$ cat src/rtl/wb_arbiter_pkg.sv
// Shared writeback/register-file constants and the requester index type.
package wb_arbiter_pkg;

  localparam int unsigned XLEN       = 32;
  localparam int unsigned REG_ADDR_W = 5;
  localparam int unsigned NUM_REGS   = 32;

  typedef enum logic {
    REQ_ALU = 1'b0,
    REQ_LSU = 1'b1
  } req_idx_e;

  function automatic logic [NUM_REGS-1:0] addr_onehot(input logic [REG_ADDR_W-1:0] addr);
    addr_onehot       = '0;
    addr_onehot[addr] = 1'b1;
  endfunction

endpackage

$ cat src/rtl/wb_hold_entry.sv
// One held writeback request: valid, destination, data and an age bit
// (young = loaded while the other requester's entry was already waiting).
module wb_hold_entry
  import wb_arbiter_pkg::*;
(
  input  logic                  clk,
  input  logic                  rstn,
  input  logic                  i_load,
  input  logic                  i_clear,
  input  logic                  i_young,
  input  logic                  i_age_clr,
  input  logic [REG_ADDR_W-1:0] i_addr,
  input  logic [XLEN-1:0]       i_data,
  output logic                  o_valid,
  output logic                  o_young,
  output logic [REG_ADDR_W-1:0] o_addr,
  output logic [XLEN-1:0]       o_data
);

  logic                  r_valid;
  logic                  r_young;
  logic [REG_ADDR_W-1:0] r_addr;
  logic [XLEN-1:0]       r_data;

  // A load in the same cycle as the clear wins, so a granted entry can be refilled.
  always_ff @(posedge clk or negedge rstn) begin
    if (!rstn) begin
      r_valid <= 1'b0;
      r_young <= 1'b0;
      r_addr  <= '0;
      r_data  <= '0;
    end else if (i_load) begin
      r_valid <= 1'b1;
      r_young <= i_young;
      r_addr  <= i_addr;
      r_data  <= i_data;
    end else begin
      if (i_clear)   r_valid <= 1'b0;
      if (i_age_clr) r_young <= 1'b0;
    end
  end

  assign o_valid = r_valid;
  assign o_young = r_young;
  assign o_addr  = r_addr;
  assign o_data  = r_data;

endmodule

$ cat src/rtl/wb_arbiter.sv
// Two-requester register-file writeback arbiter (ALU, LSU) with one hold entry each.
// Define WB_ARB_RR_EN for round-robin between distinct addresses; default is fixed ALU priority.
module wb_arbiter
  import wb_arbiter_pkg::*;
(
  input  logic                  clk,
  input  logic                  rstn,
  input  logic                  alu_valid,
  input  logic [REG_ADDR_W-1:0] alu_addr,
  input  logic [XLEN-1:0]       alu_data,
  output logic                  alu_ready,
  input  logic                  lsu_valid,
  input  logic [REG_ADDR_W-1:0] lsu_addr,
  input  logic [XLEN-1:0]       lsu_data,
  output logic                  lsu_ready,
  output logic                  write_en,
  output logic [REG_ADDR_W-1:0] write_addr,
  output logic [XLEN-1:0]       write_data,
  output logic [NUM_REGS-1:0]   pend_mask
);

  logic                  w_alu_held, w_alu_young, w_alu_load, w_alu_stay, w_gnt_alu;
  logic                  w_lsu_held, w_lsu_young, w_lsu_load, w_lsu_stay, w_gnt_lsu;
  logic [REG_ADDR_W-1:0] w_alu_addr, w_lsu_addr;
  logic [XLEN-1:0]       w_alu_data, w_lsu_data;
  logic                  w_both;
  req_idx_e              w_winner;

  assign w_both = w_alu_held & w_lsu_held;

`ifdef WB_ARB_RR_EN
  logic r_rr_lsu;

  always_ff @(posedge clk or negedge rstn) begin
    if (!rstn)       r_rr_lsu <= 1'b0;
    else if (w_both) r_rr_lsu <= (w_winner == REQ_ALU);
  end
`endif

  always_comb begin
    w_winner = REQ_ALU;
    if (w_both) begin
      // Same destination: the older entry goes first to keep write order.
      if (w_alu_addr == w_lsu_addr) begin
        w_winner = w_alu_young ? REQ_LSU : REQ_ALU;
      end else begin
`ifdef WB_ARB_RR_EN
        w_winner = r_rr_lsu ? REQ_LSU : REQ_ALU;
`else
        w_winner = REQ_ALU;
`endif
      end
    end else if (w_lsu_held) begin
      w_winner = REQ_LSU;
    end
  end

  assign w_gnt_alu = w_alu_held & (w_winner == REQ_ALU);
  assign w_gnt_lsu = w_lsu_held & (w_winner == REQ_LSU);

  assign alu_ready = ~w_alu_held | w_gnt_alu;
  assign lsu_ready = ~w_lsu_held | w_gnt_lsu;

  assign w_alu_load = alu_valid & alu_ready & (alu_addr != '0);
  assign w_lsu_load = lsu_valid & lsu_ready & (lsu_addr != '0);
  assign w_alu_stay = w_alu_held & ~w_gnt_alu;
  assign w_lsu_stay = w_lsu_held & ~w_gnt_lsu;

  // Simultaneous loads rank the ALU older; a load next to a waiting entry is younger.
  wb_hold_entry u_alu_entry (
    .clk       (clk),
    .rstn      (rstn),
    .i_load    (w_alu_load),
    .i_clear   (w_gnt_alu),
    .i_young   (w_lsu_stay),
    .i_age_clr (w_lsu_load),
    .i_addr    (alu_addr),
    .i_data    (alu_data),
    .o_valid   (w_alu_held),
    .o_young   (w_alu_young),
    .o_addr    (w_alu_addr),
    .o_data    (w_alu_data)
  );

  wb_hold_entry u_lsu_entry (
    .clk       (clk),
    .rstn      (rstn),
    .i_load    (w_lsu_load),
    .i_clear   (w_gnt_lsu),
    .i_young   (w_alu_stay | w_alu_load),
    .i_age_clr (w_alu_load),
    .i_addr    (lsu_addr),
    .i_data    (lsu_data),
    .o_valid   (w_lsu_held),
    .o_young   (w_lsu_young),
    .o_addr    (w_lsu_addr),
    .o_data    (w_lsu_data)
  );

  always_comb begin
    write_en   = w_gnt_alu | w_gnt_lsu;
    write_addr = '0;
    write_data = '0;
    if (w_gnt_alu) begin
      write_addr = w_alu_addr;
      write_data = w_alu_data;
    end else if (w_gnt_lsu) begin
      write_addr = w_lsu_addr;
      write_data = w_lsu_data;
    end
  end

  always_comb begin
    pend_mask = '0;
    if (w_alu_held) pend_mask = pend_mask | addr_onehot(w_alu_addr);
    if (w_lsu_held) pend_mask = pend_mask | addr_onehot(w_lsu_addr);
  end

  // The LSU age bit is only consulted through the ALU's; both are kept for symmetry.
  logic w_unused;
  assign w_unused = w_lsu_young;

endmodule

$ cat config.mk
export PLATFORM = ihp-sg13g2
export DESIGN_NAME = wb_arbiter
export DESIGN_NICKNAME = d
export VERILOG_FILES = /design/src/rtl/wb_arbiter_pkg.sv /design/src/rtl/wb_hold_entry.sv /design/src/rtl/wb_arbiter.sv
export SDC_FILE = /design/constraint.sdc
export NUM_CORES = 1
export LEC_CHECK = 0
export ABC_AREA = 1
export BUFFER_PORTS_ARGS = -buffer_cell sg13g2_buf_1
export CAP_MARGIN = 5
export CORE_MARGIN = 22
export CORE_UTILIZATION = 45
export CTS_BUF_LIST = sg13g2_buf_16
export CTS_CLUSTER_SIZE = 4
export DETAILED_ROUTE_END_ITERATION = 6
export PLACE_DENSITY_LB_ADDON = 0.08
export RECOVER_POWER = 25
export SYNTH_ARGS = -nofsm -noshare
export SYNTH_HDL_FRONTEND = slang
export SYNTH_SLANG_ARGS = --single-unit
export TNS_END_PERCENT = 5
$ cat constraint.sdc
create_clock -name clk -period 1.8 [get_ports clk]
set_clock_uncertainty 0.15 [all_clocks]
set_input_delay 0.09 -clock clk [delete_from_list [all_inputs] [get_ports clk]]
set_output_delay 0.09 -clock clk [all_outputs]
set_load 0.01 [all_outputs]
* Yosys cells after proc, flatten, opt, wreduce, memory -nomap -nowiden *
Cells that the tools add are included.
W data, S select, Z words.

storage, ports and cells
  register bits after elaboration = 77
  latch bits = 0
  RAM bits = 0
  ROM bits = 0
  input bits = 78
  output and inout bits = 72
  word-level logic and storage cells = 55
  memories = 0

operators by class
  add/subtract/negate cells = 0
  multipliers = 0
  div/mod/pow operators = 0
  magnitude comparators = 4
  eq/ne operators = 1
  shift-type cells = 0
  muxes and demuxes = 20
  bitwise operators = 16
  reductions and logical operators = 7

operator list
  operator              count
  $mux W32              4
  $or A32 B32 Y32       1
  $lt A5 B6 Y1 const B  2
  $mux W1               12
  $demux W1 S5          2
  $ge A5 B1 Y1 const B  2
  $mux W5               2
  $reduce_bool A5 Y1    2
  $and A1 B1 Y1         8
  $reduce_bool A2 Y1    3
  $eq A5 B5 Y1          1
  $not A1 Y1            4
  $or A1 B1 Y1          3
  $logic_and A1 B1 Y1   2

* Depth between registers and ports, before layout *
Gate-level depths: netlist (run 1).

  depth in word-level cells = 9
  mapped depth = 12
  gate-level depth less buffers = 9

* Cells and area by module *
A second synthesis (run 1) with hierarchy kept.

second synthesis, totals
  cells, all modules = 581
  area, all modules = 8,208.3 sq um

modules (own cells, without submodules)
  module         times used  cells an instance  area each (sq um)  seq. area each (sq um)
  wb_hold_entry  2           165                3,010.1            1,910.6
  wb_arbiter     1           251                2,188.2            0.0

* Worst setup path before layout (run 1) *
No wires, ideal clock.

  path type = flip-flop to output port
  start = reg u_lsu_entry.r_valid (netlist: u_lsu_entry.o_valid)
  end = out write_data[12]
  data arrival time = 1.012 ns
  data required time = 1.560 ns
  path slack = 0.548 ns
  stages on the path, launching flop included = 12
  buffers on the path = 3
  path through = dfrbpq_1 -> buf_8 -> nand2_2 -> nor2_1 -> nand2_1 -> nor2_2 -> nand2_2 -> nand2_2 -> buf_4 -> buf_4 -> nand3_1 -> nand2_1

between the ends
  cells in the longest elaborated chain, start to end = 5
  elaborated cells on any way between the ends = 8
  those cells by class = mux (4); bitwise (4)

ends and longest elaborated chain
  what                                                line                                 RTL
  from (decl)                                         wb_hold_entry.sv:20                  logic r_valid;
  from (signal assigned)                              wb_hold_entry.sv:28                  r_valid <= 1'b0;
  from (signal assigned)                              wb_hold_entry.sv:33                  r_valid <= 1'b1;
  from (signal assigned)                              wb_hold_entry.sv:38                  if (i_clear) r_valid <= 1'b0;
  $mux W1 / $and A1 B1 Y1 (equally long branches)     wb_arbiter.sv:53, wb_arbiter.sv:29
  $mux W1                                             wb_arbiter.sv:42                     if (w_both) begin
  $and A1 B1 Y1 / $not A1 Y1 (equally long branches)  wb_arbiter.sv:59, wb_arbiter.sv:58
  $mux W32 / $and A1 B1 Y1 (equally long branches)    wb_arbiter.sv:107, wb_arbiter.sv:58
  $mux W32 *                                          wb_arbiter.sv:104                    if (w_gnt_alu) begin
  to (decl)                                           wb_arbiter.sv:18                     output logic [XLEN-1:0] write_data,

Mark *: on every way between the ends. The rest lies on a longest branch, timed or not.

* Final worst setup path (run 1) *
  start = reg u_lsu_entry.r_valid (netlist: u_lsu_entry.o_valid)
  end = out write_data[20]

Same word-level chain as after synthesis.

==> results of run 1 <==
[power by group]
group	switching, W	internal [W]
clock	0.000557	0.00137
combinational	0.000404	0.000310
sequential	0.0000933	0.00255
[per-layer routing]
layer | share of wire | routed length, um | vias to the layer above | GRT usage
Metal3 | 0.45 | 9230 | 102 | 0.143
Metal4 | 0.027 | 553 | 0 | 0
Metal1 | - | - | 2446 | -
Metal2 | 0.53 | 10900 | 2109 | 0.232
Metal5 | 0 | 0 | - | 0
[worst max-delay path: cells and delay by family (launching register included)]
kind	cells	cell delay (ps)
flops	1	230
simple gates	8	690
buf+inv	3	320
[layout make-up]
cell class                      instances  area share
Clock buffer                           17      0.0700
Timing Repair Buffer                  291       0.255
Inverter                               48      0.0239
Clock inverter                          3     0.00148
Sequential cell                        77       0.343
Multi-Input combinational cell        413       0.306
[placed cells by master (no fill, tap or decap), types with 2 or more instances in the layout]
cell type / synthesis / layout
nand3_1: 86 / 86
xnor2_1: 3 / 3
dlygate4sd3_1: 0 / 74
nand2_1: 217 / 217
xor2_1: 2 / 2
dfrbpq_1: 77 / 72
nor2_1: 10 / 10
dfrbpq_2: 0 / 5
o21ai_1: 64 / 64
buf_2: 18 / 4
inv_1: 47 / 50
buf_1: 18 / 211
buf_16: 0 / 17
nand2_2: 6 / 6
nor3_1: 14 / 14
a21oi_1: 8 / 8
[registers in the layout, summed over array words and instances (netlist names)]
name and flops:
u_lsu_entry.o_valid 1, u_alu_entry.o_valid 1, u_alu_entry.o_addr 5, u_alu_entry.o_data 32, u_lsu_entry.o_addr 5, u_lsu_entry.o_data 32
u_alu_entry.o_young 1
[cell families after synthesis]
group,count (synthesis),synth area share
and+or+nand+nor,336,0.337
buffers and inverters,94,0.0916
DFF,77,0.479
AOI/OAI and AO/OA,72,0.0830
xor gates and xnor gates,5,0.00923
[final timing paths]
path | start | to | slack [ps] | cells past startpoint
setup / recovery | u_lsu_entry.o_valid$_DFFE_PN0P_ | write_data[20] | 110 | 11
hold / removal | lsu_valid | u_lsu_entry.o_valid$_DFFE_PN0P_ | 50 | 5
setup reg to reg | u_lsu_entry.o_valid$_DFFE_PN0P_ | u_lsu_entry.o_data[19]$_DFFE_PN0P_ | 270 | 10
hold reg to reg | u_lsu_entry.o_data[26]$_DFFE_PN0P_ | u_lsu_entry.o_data[26]$_DFFE_PN0P_ | 140 | 2
max in group asynchronous | rstn | u_alu_entry.o_data[22]$_DFFE_PN0P_ | 910 | 3
min in group asynchronous | rstn | u_alu_entry.o_data[31]$_DFFE_PN0P_ | 160 | 2
[metrics by stage]
step                      setup TNS [ps]  utilization  power, W  cell area, um^2  std cells
after floorplan                        0            -   0.00302             7870        584
after CTS                              0        0.648   0.00531            11000        847
after global placement                 0        0.530   0.00326             9000        753
after global routing               -44.1        0.650   0.00548            11000        849
final                                  0        0.650   0.00528            11000        849
after detailed placement               0        0.530   0.00327             9000        753
[timing repair]
action	in CTS	in global routing
endpoints found under the hold margin	74	0
gates resized for setup	0	8
endpoints found under the setup margin	0	36
hold buffers	74	0
setup buffers	0	2
==> metrics.txt, run 1 <==
IO Pins 150; htree depth 4; Syn Inst Count 584; Tmin final 1690 ps; wire length per cell 24.4 um; critical path's slowest cell dfrbpq_2; Initial Utilization 0.464; syn_nets 662; via/cell ratio 5.49; CP endpoint kind output port; Post-Syn Area 7870 um^2; total global routing track utilization 0.0909; Final Hold Viols 0; root buffer cell buf_16; Fin Hold WS 54.7 ps; Yosys cell types 19; total CTS buffers 17; antenna violations before repair 0; worst slew pin tran 598 ps; Yosys reg bits 77; post-synthesis sequential area ratio 0.479; clock latency on the worst-skew pair 210 ps; Sink Count 77; final WL 20700 um; nets@finish 926; RSZ-0062 raised after global routing true; top post-synthesis cells by area dfrbpq_1, nand2_1, nand3_1; first-pass GRT wire length 31900 um; CP Launch Type register; area of the multi-input gates 3370 um^2; TAP cells 0; Synth Warn # 1; fmax 591 MHz; IO Port Bufs 149; clock tree from TritonCTS built; Max VDD drop 0.00855 V; Overflow after GRT 0; failing checks fanout limit; post-synth top area share 0.479; final setup violation count 0; Worst EP arrival 1450 ps; worst hold path class input port to register; Synth top cells by count nand2_1, nand3_1, dfrbpq_1; Slew Viols, Final 0; vias in the first global route 4787; pin count of the biggest net entering global routing 17; detailed placement HPWL 15800 um; Slew headroom 0.762; crit-path max cell delay 230 ps; vias after detailed routing 4657; Synth area leader dfrbpq_1; antenna viol nets, final 0; Synth Flop Type dfrbpq_1; Layout area overhead 40.1%; most frequent cell after synthesis nand2_1; 1st-iter DRT viols 229; Core Area 17000 um^2; status finished, violations left; Die W 176 um; Static Leakage 447 nW; WP data required 1560 ps; max-fanout violation count 1; Tcrit/Tclk final 0.940; Site Rows 34; Max-cap violations 0; Reg clk slew, reported paths 20 ps; die height 176 um; fillcell total 905; WS Path Type register to output port; CTS Buffer Depth 2; critical path fanouts, max 8; setup ws final 108 ps; GPL Wtd Cong 0.558; worst-path cell chain nand2_2 > nor2_1 > nand2_1 > nor2_2 > nand2_2 > nand2_2 > buf_1 > buf_1 > nand3_1 > nand2_1 > buf_1; Syn Area/Cell 13.5 um^2; Register Area 3780 um^2; pre-CTS setup slack 238 ps; antenna diode count 0; pwr/cell area 479 nW/um^2; layout cell share with drive strength beyond 1 0.0424; DRC 0; drt first pass iters 4; full die area 31100 um^2
Note: power is estimated with default switching activity, not from simulation.
==> run 2, diff against run 1 <==
- PLACE_DENSITY: unset -> 0.78
- PLACE_DENSITY_LB_ADDON: 0.08 -> unset
==> run 2 against run 1 <==
- combinational power rose by 1%
- setup slack better by 17 ps
- flip-flop and latch count did not move
- die area did not move
- largest power group unchanged
- clock power is essentially flat
- the flow still finishes with violations (fanout limit)
==> metrics.txt, run 2 (synthesis gave the netlist of run 1 again) <==
Static Leakage 460 nW (+3.0%); die height 176 um (unchanged); Max-cap violations 0 (unchanged); DRC 0 (unchanged); failing checks fanout limit; WP data required 1560 ps (about the same); wire length per cell 24.8 um (+1.7%); IO Port Bufs 149 (unchanged); total global routing track utilization 0.0912 (+0.000223); Reg clk slew, reported paths 20 ps (about the same); drt first pass iters 4 (unchanged); most frequent cells in the layout nand2_1, buf_1, nand3_1, dlygate4sd3_1, dfrbpq_1; critical path fanouts, max 8 (unchanged); final WL 20900 um (+1.3%); pin count of the biggest net entering global routing 17 (unchanged); CTS Buffer Depth 2 (unchanged); Slew headroom 0.785 (+0.0236); clock tree from TritonCTS built; first-pass GRT wire length 32100 um (+0.47%); placed instance count 747 (-0.80%); Site Rows 34 (unchanged); pwr/cell area 481 nW/um^2 (+0.30%); htree depth 4 (unchanged); Overflow after GRT 0 (unchanged); max-fanout violation count 1 (unchanged); antenna diode count 0 (unchanged); Die W 176 um (unchanged); IO Pins 150 (unchanged); Final Hold Viols 0 (unchanged); Initial Utilization 0.464 (unchanged); fin cells 846 (-0.35%); Core Area 17000 um^2 (unchanged); Slew Viols, Final 0 (unchanged); WS Path Type register to output port; worst slew pin tran 539 ps (-59.1 ps); 1st-iter DRT viols 279 (+22%); worst hold path class input port to async pin; total CTS buffers 17 (unchanged); routed wl Metal4 782 um (+41%); status finished, violations left; final setup violation count 0 (unchanged); detailed-routing wirelength on Metal2 11000 um (+0.79%); vias in the first global route 4788 (+0.021%); via/cell ratio 5.63 (+2.6%); Max VDD drop 0.00770 V (-9.9%); clock latency on the worst-skew pair 210 ps (about the same); wire length on Metal3 9160 um (-0.74%); full die area 31100 um^2 (unchanged); root buffer cell buf_16; top sig layer Metal5; TAP cells 0 (unchanged); Tcrit/Tclk final 0.931 (-0.00954); Worst EP arrival 1430 ps (-20 ps); total design power 0.00529 W (+0.12%); commonest non-fill, non-tap cell in the layout nand2_1; layout cell share with drive strength beyond 1 0.0437 (+0.00133); Sink Count 77 (unchanged); Layout area overhead 39.8%; vias after detailed routing 4760 (+2.2%); fmax 597 MHz (+1.0%); CP Launch Type register; Tmin final 1670 ps (-17.2 ps); antenna violations before repair 0 (unchanged); CP endpoint kind output port; GPL Wtd Cong 0.565 (+1.1%); detailed placement HPWL 15900 um (+0.58%); antenna viol nets, final 0 (unchanged); nets@finish 923 (-0.32%)
## run 2: cell types whose count changed in the layout (fill, tap and decap cells not counted)
cell	delta
dfrbpq_2	-2
dfrbpq_1	+2
buf_2	+3
buf_1	-6
## run 2: repair_timing
| action | CTS | global route |
|---|---|---|
| pin swaps | 0 | 1 |
| hold buffers | 74 | 0 |
| endpoints found under the setup margin | 25 | 37 |
| setup buffers | 0 | 5 |
| gates resized for setup | 2 | 6 |
| hold endpoints to repair | 74 | 0 |
## run 2: worst max-delay path, stage by stage, from the launching register on
cell and delay, ps:
dfrbpq_1 250, xnor2_1 120, nand2_1 90, nor2_2 70, nand2_2 90, nand2_2 80
inv_2 110, buf_1 170, nand2_1 70, nand2_1 60, buf_1 100
## run 2: power breakdown
part           total [W]  internal (W)  switching, W
clock network    0.00192       0.00136      0.000555
registers        0.00264       0.00255     0.0000954
logic           0.000721      0.000308      0.000413
## run 2: area by class of cell
type	instances	area, um^2
clock inverter	3	16.3
inverter	48	263
clock buffer	17	771
sequential	77	3780
fill	833	5960
multi-input combinational	413	3370
timing repair buffer	288	2800
## run 2: worst paths after layout
| check | from | endpoint | slack [ps] | cells after the start |
|---|---|---|---|---|
| worst max-delay path | u_alu_entry.o_addr[3]$_DFFE_PN0P_ | write_data[29] | 130 | 10 |
| worst min-delay path | rstn | u_alu_entry.o_data[9]$_DFFE_PN0P_ | 50 | 1 |
| worst max register to register | u_alu_entry.o_addr[3]$_DFFE_PN0P_ | u_alu_entry.o_data[11]$_DFFE_PN0P_ | 160 | 10 |
| worst min register to register | u_alu_entry.o_data[19]$_DFFE_PN0P_ | u_alu_entry.o_data[19]$_DFFE_PN0P_ | 140 | 2 |
| max in group asynchronous | rstn | u_alu_entry.o_data[22]$_DFFE_PN0P_ | 880 | 3 |
| min in group clk | alu_valid | u_alu_entry.o_young$_DFFE_PN0P_ | 100 | 6 |
## run 2: metal layers
| layer | global-route usage | vias to the layer above |
|---|---|---|
| Metal1 | - | 2445 |
| Metal2 | 0.233 | 2162 |
| Metal3 | 0.140 | 148 |
| Metal4 | 0.00322 | 5 |
| Metal5 | 0 | - |
## run 2: through the flow
| stage | worst slack [ps] | TNS [ps] | util | area (um^2) | hold WS [ps] |
|---|---|---|---|---|---|
| final | 125 | 0 | 0.648 | 11000 | 49.9 |
| after global routing | -10.6 | -10.7 | 0.648 | 11000 | 57.7 |
| after detailed placement | 200 | 0 | 0.528 | 8950 | 110 |
| after CTS | 6.90 | 0 | 0.646 | 11000 | 30.6 |
| after global placement | 253 | 0 | 0.528 | 8950 | 108 |
| after floorplan | 548 | 0 | - | 7870 | 37.0 |
==> run 3, diff against run 2 <==
- clock period: 1.8 -> 1.55 ns (I/O delays scaled with it)
==> run 3 against run 2 <==
- the flow still finishes with violations (fanout limit)
- total power is 18% higher
- routed wire length is 8.0% higher
- combinational power is 29% higher
- clock-buffer cell count stayed put
- non-clock buffer count is 26 higher
- clock power is 16% higher
- global-route usage is 0.48 points higher
- critical path depth stayed put
- sequential share of layout area is 1.1 points lower
- core utilization is 2.1 points higher
- cell count is 3.1% higher
- sequential power is 16% higher
- largest power group unchanged
- highest routed layer unchanged
==> metrics.txt, run 3 (synthesis gave the netlist of run 1 again) <==
Sink Count 77 (unchanged); first-pass GRT wire length 33500 um (+4.4%); 1st-iter DRT viols 229 (-18%); wire length on Metal3 9230 um (+0.74%); via/cell ratio 5.72 (+1.7%); most frequent cells in the layout nand2_1, buf_1, nand3_1, dlygate4sd3_1, dfrbpq_1; Tmin final 1530 ps; dpl cell area 9150 um^2 (+2.2%); root buffer cell buf_16; max-fanout violation count 1 (unchanged); antenna diode count 0 (unchanged); full die area 31100 um^2 (unchanged); Slew Viols, Final 0 (unchanged); setup ws final 18.0 ps (-107 ps); pin count of the biggest net entering global routing 17 (unchanged); pwr/cell area 547 nW/um^2 (+14%); layout cell share with drive strength beyond 1 0.0803 (+0.0365); CP Launch Type register; Reg clk slew, reported paths 20 ps (about the same); status finished, violations left; IO Port Bufs 149 (unchanged); Worst EP arrival 1300 ps (-130 ps); detailed-routing wirelength on Metal2 11800 um (+7.7%); vias after detailed routing 4991 (+4.9%); area of the multi-input gates 3400 um^2 (+0.70%); drt first pass iters 5 (+1); failing checks fanout limit; fillcell total 823 (-1.2%); fmax 653 MHz; CP endpoint kind output port; wire length per cell 25.9 um (+4.8%); Layout area overhead 44.4%; htree depth 4 (unchanged); post-route cell area 11400 um^2 (+3.3%); Setup crit start u_alu_entry.o_addr[0]$_DFFE_PN0P_; antenna viol nets, final 0 (unchanged); commonest non-fill, non-tap cell in the layout nand2_1; final WL 22600 um (+8.0%); Initial Utilization 0.464 (unchanged); Overflow after GRT 0 (unchanged); Max-cap violations 0 (unchanged); final setup violation count 0 (unchanged); RR Startpoint u_alu_entry.o_valid$_DFFE_PN0P_; RSZ-0062 raised after global routing true; die height 176 um (unchanged); CTS Buffer Depth 2 (unchanged); Tcrit/Tclk final 0.988; worst slew pin tran 283 ps (-256 ps); GPL Wtd Cong 0.573 (+1.5%); nets@finish 949 (+2.8%); worst hold path class input port to async pin; clock latency on the worst-skew pair 210 ps (about the same); Static Leakage 444 nW (-3.6%); antenna violations before repair 0 (unchanged); detailed placement HPWL 16200 um (+1.5%); vias in the first global route 4896 (+2.3%); Max VDD drop 0.0228 V (+200%); IO Pins 150 (unchanged); Die W 176 um (unchanged); critical path fanouts, max 5 (-3); total CTS buffers 17 (unchanged); WP data required 1320 ps (-240 ps); DRC 0 (unchanged); total design power 0.00622 W (+18%); Register Area 3780 um^2 (about the same); Final Hold Viols 0 (unchanged); total global routing track utilization 0.0960 (+0.00481); WS Path Type register to output port; Core Area 17000 um^2 (unchanged); TAP cells 0 (unchanged); Slew headroom 0.887 (+0.102); top sig layer Metal5; pre-CTS setup slack 30.8 ps (-169 ps); routed wl Metal4 1550 um (+98%); clock tree from TritonCTS built; Site Rows 34 (unchanged)
run 3: cell count changes in the layout (fill, tap and decap cells not counted), sizes merged:
cell / previous run / this run
buf: 231 / 257
run 3: path summary, 6_finish.rpt:
| path | end | slack, ps | depth (start not counted) |
|---|---|---|---|
| max | write_addr[0] | 20 | 10 |
| min | u_alu_entry.o_data[5]$_DFFE_PN0P_ | 30 | 1 |
| max reg2reg | u_alu_entry.o_data[2]$_DFFE_PN0P_ | 30 | 11 |
| min reg2reg | u_lsu_entry.o_data[19]$_DFFE_PN0P_ | 140 | 2 |
| max in group asynchronous | u_lsu_entry.o_data[30]$_DFFE_PN0P_ | 650 | 3 |
| min in group clk | u_alu_entry.o_young$_DFFE_PN0P_ | 110 | 6 |
run 3: area by class of cell:
class	instances	area share
clock inverters	3	0.00144
inverters	48	0.0232
multi-input cells	413	0.299
repair buffers	314	0.276
clock buffers	17	0.0679
flip-flops and latches	77	0.333
run 3: critical path, cell delays in order (launching register included):
cell and delay [ps]:
dfrbpq_1 240, xor2_1 140, nor2_1 60, nand2_2 50, nand2_2 110, buf_8 120
buf_8 80, buf_1 80, nor2_1 90, a21oi_2 50, buf_2 90
run 3: where the power goes:
group	internal [W]	switching (W)
clock network	0.00159	0.000645
registers	0.00296	0.0000940
logic	0.000405	0.000526
run 3: layer usage:
| metal | GRT usage | vias up |
|---|---|---|
| Metal5 | 0 | - |
| Metal3 | 0.139 | 225 |
| Metal1 | - | 2500 |
| Metal2 | 0.252 | 2260 |
| Metal4 | 0.00762 | 6 |
run 3: timing repair:
item | CTS | global route
pin swaps | 1 | 5
endpoints found under the setup margin | 41 | 90
setup buffers | 2 | 10
hold endpoints to repair | 74 | 0
resized for setup | 12 | 21
hold buffers | 74 | 0
run 3: metrics by stage:
stage	util	cells	hold slack (ps)	TNS (ps)
final	0.670	872	31.0	0
after global routing	0.670	872	31.4	-2440
after CTS	0.660	862	23.9	0
after detailed placement	0.539	766	99.1	0
after global placement	0.539	766	96.2	0
after floorplan	-	584	24.5	0
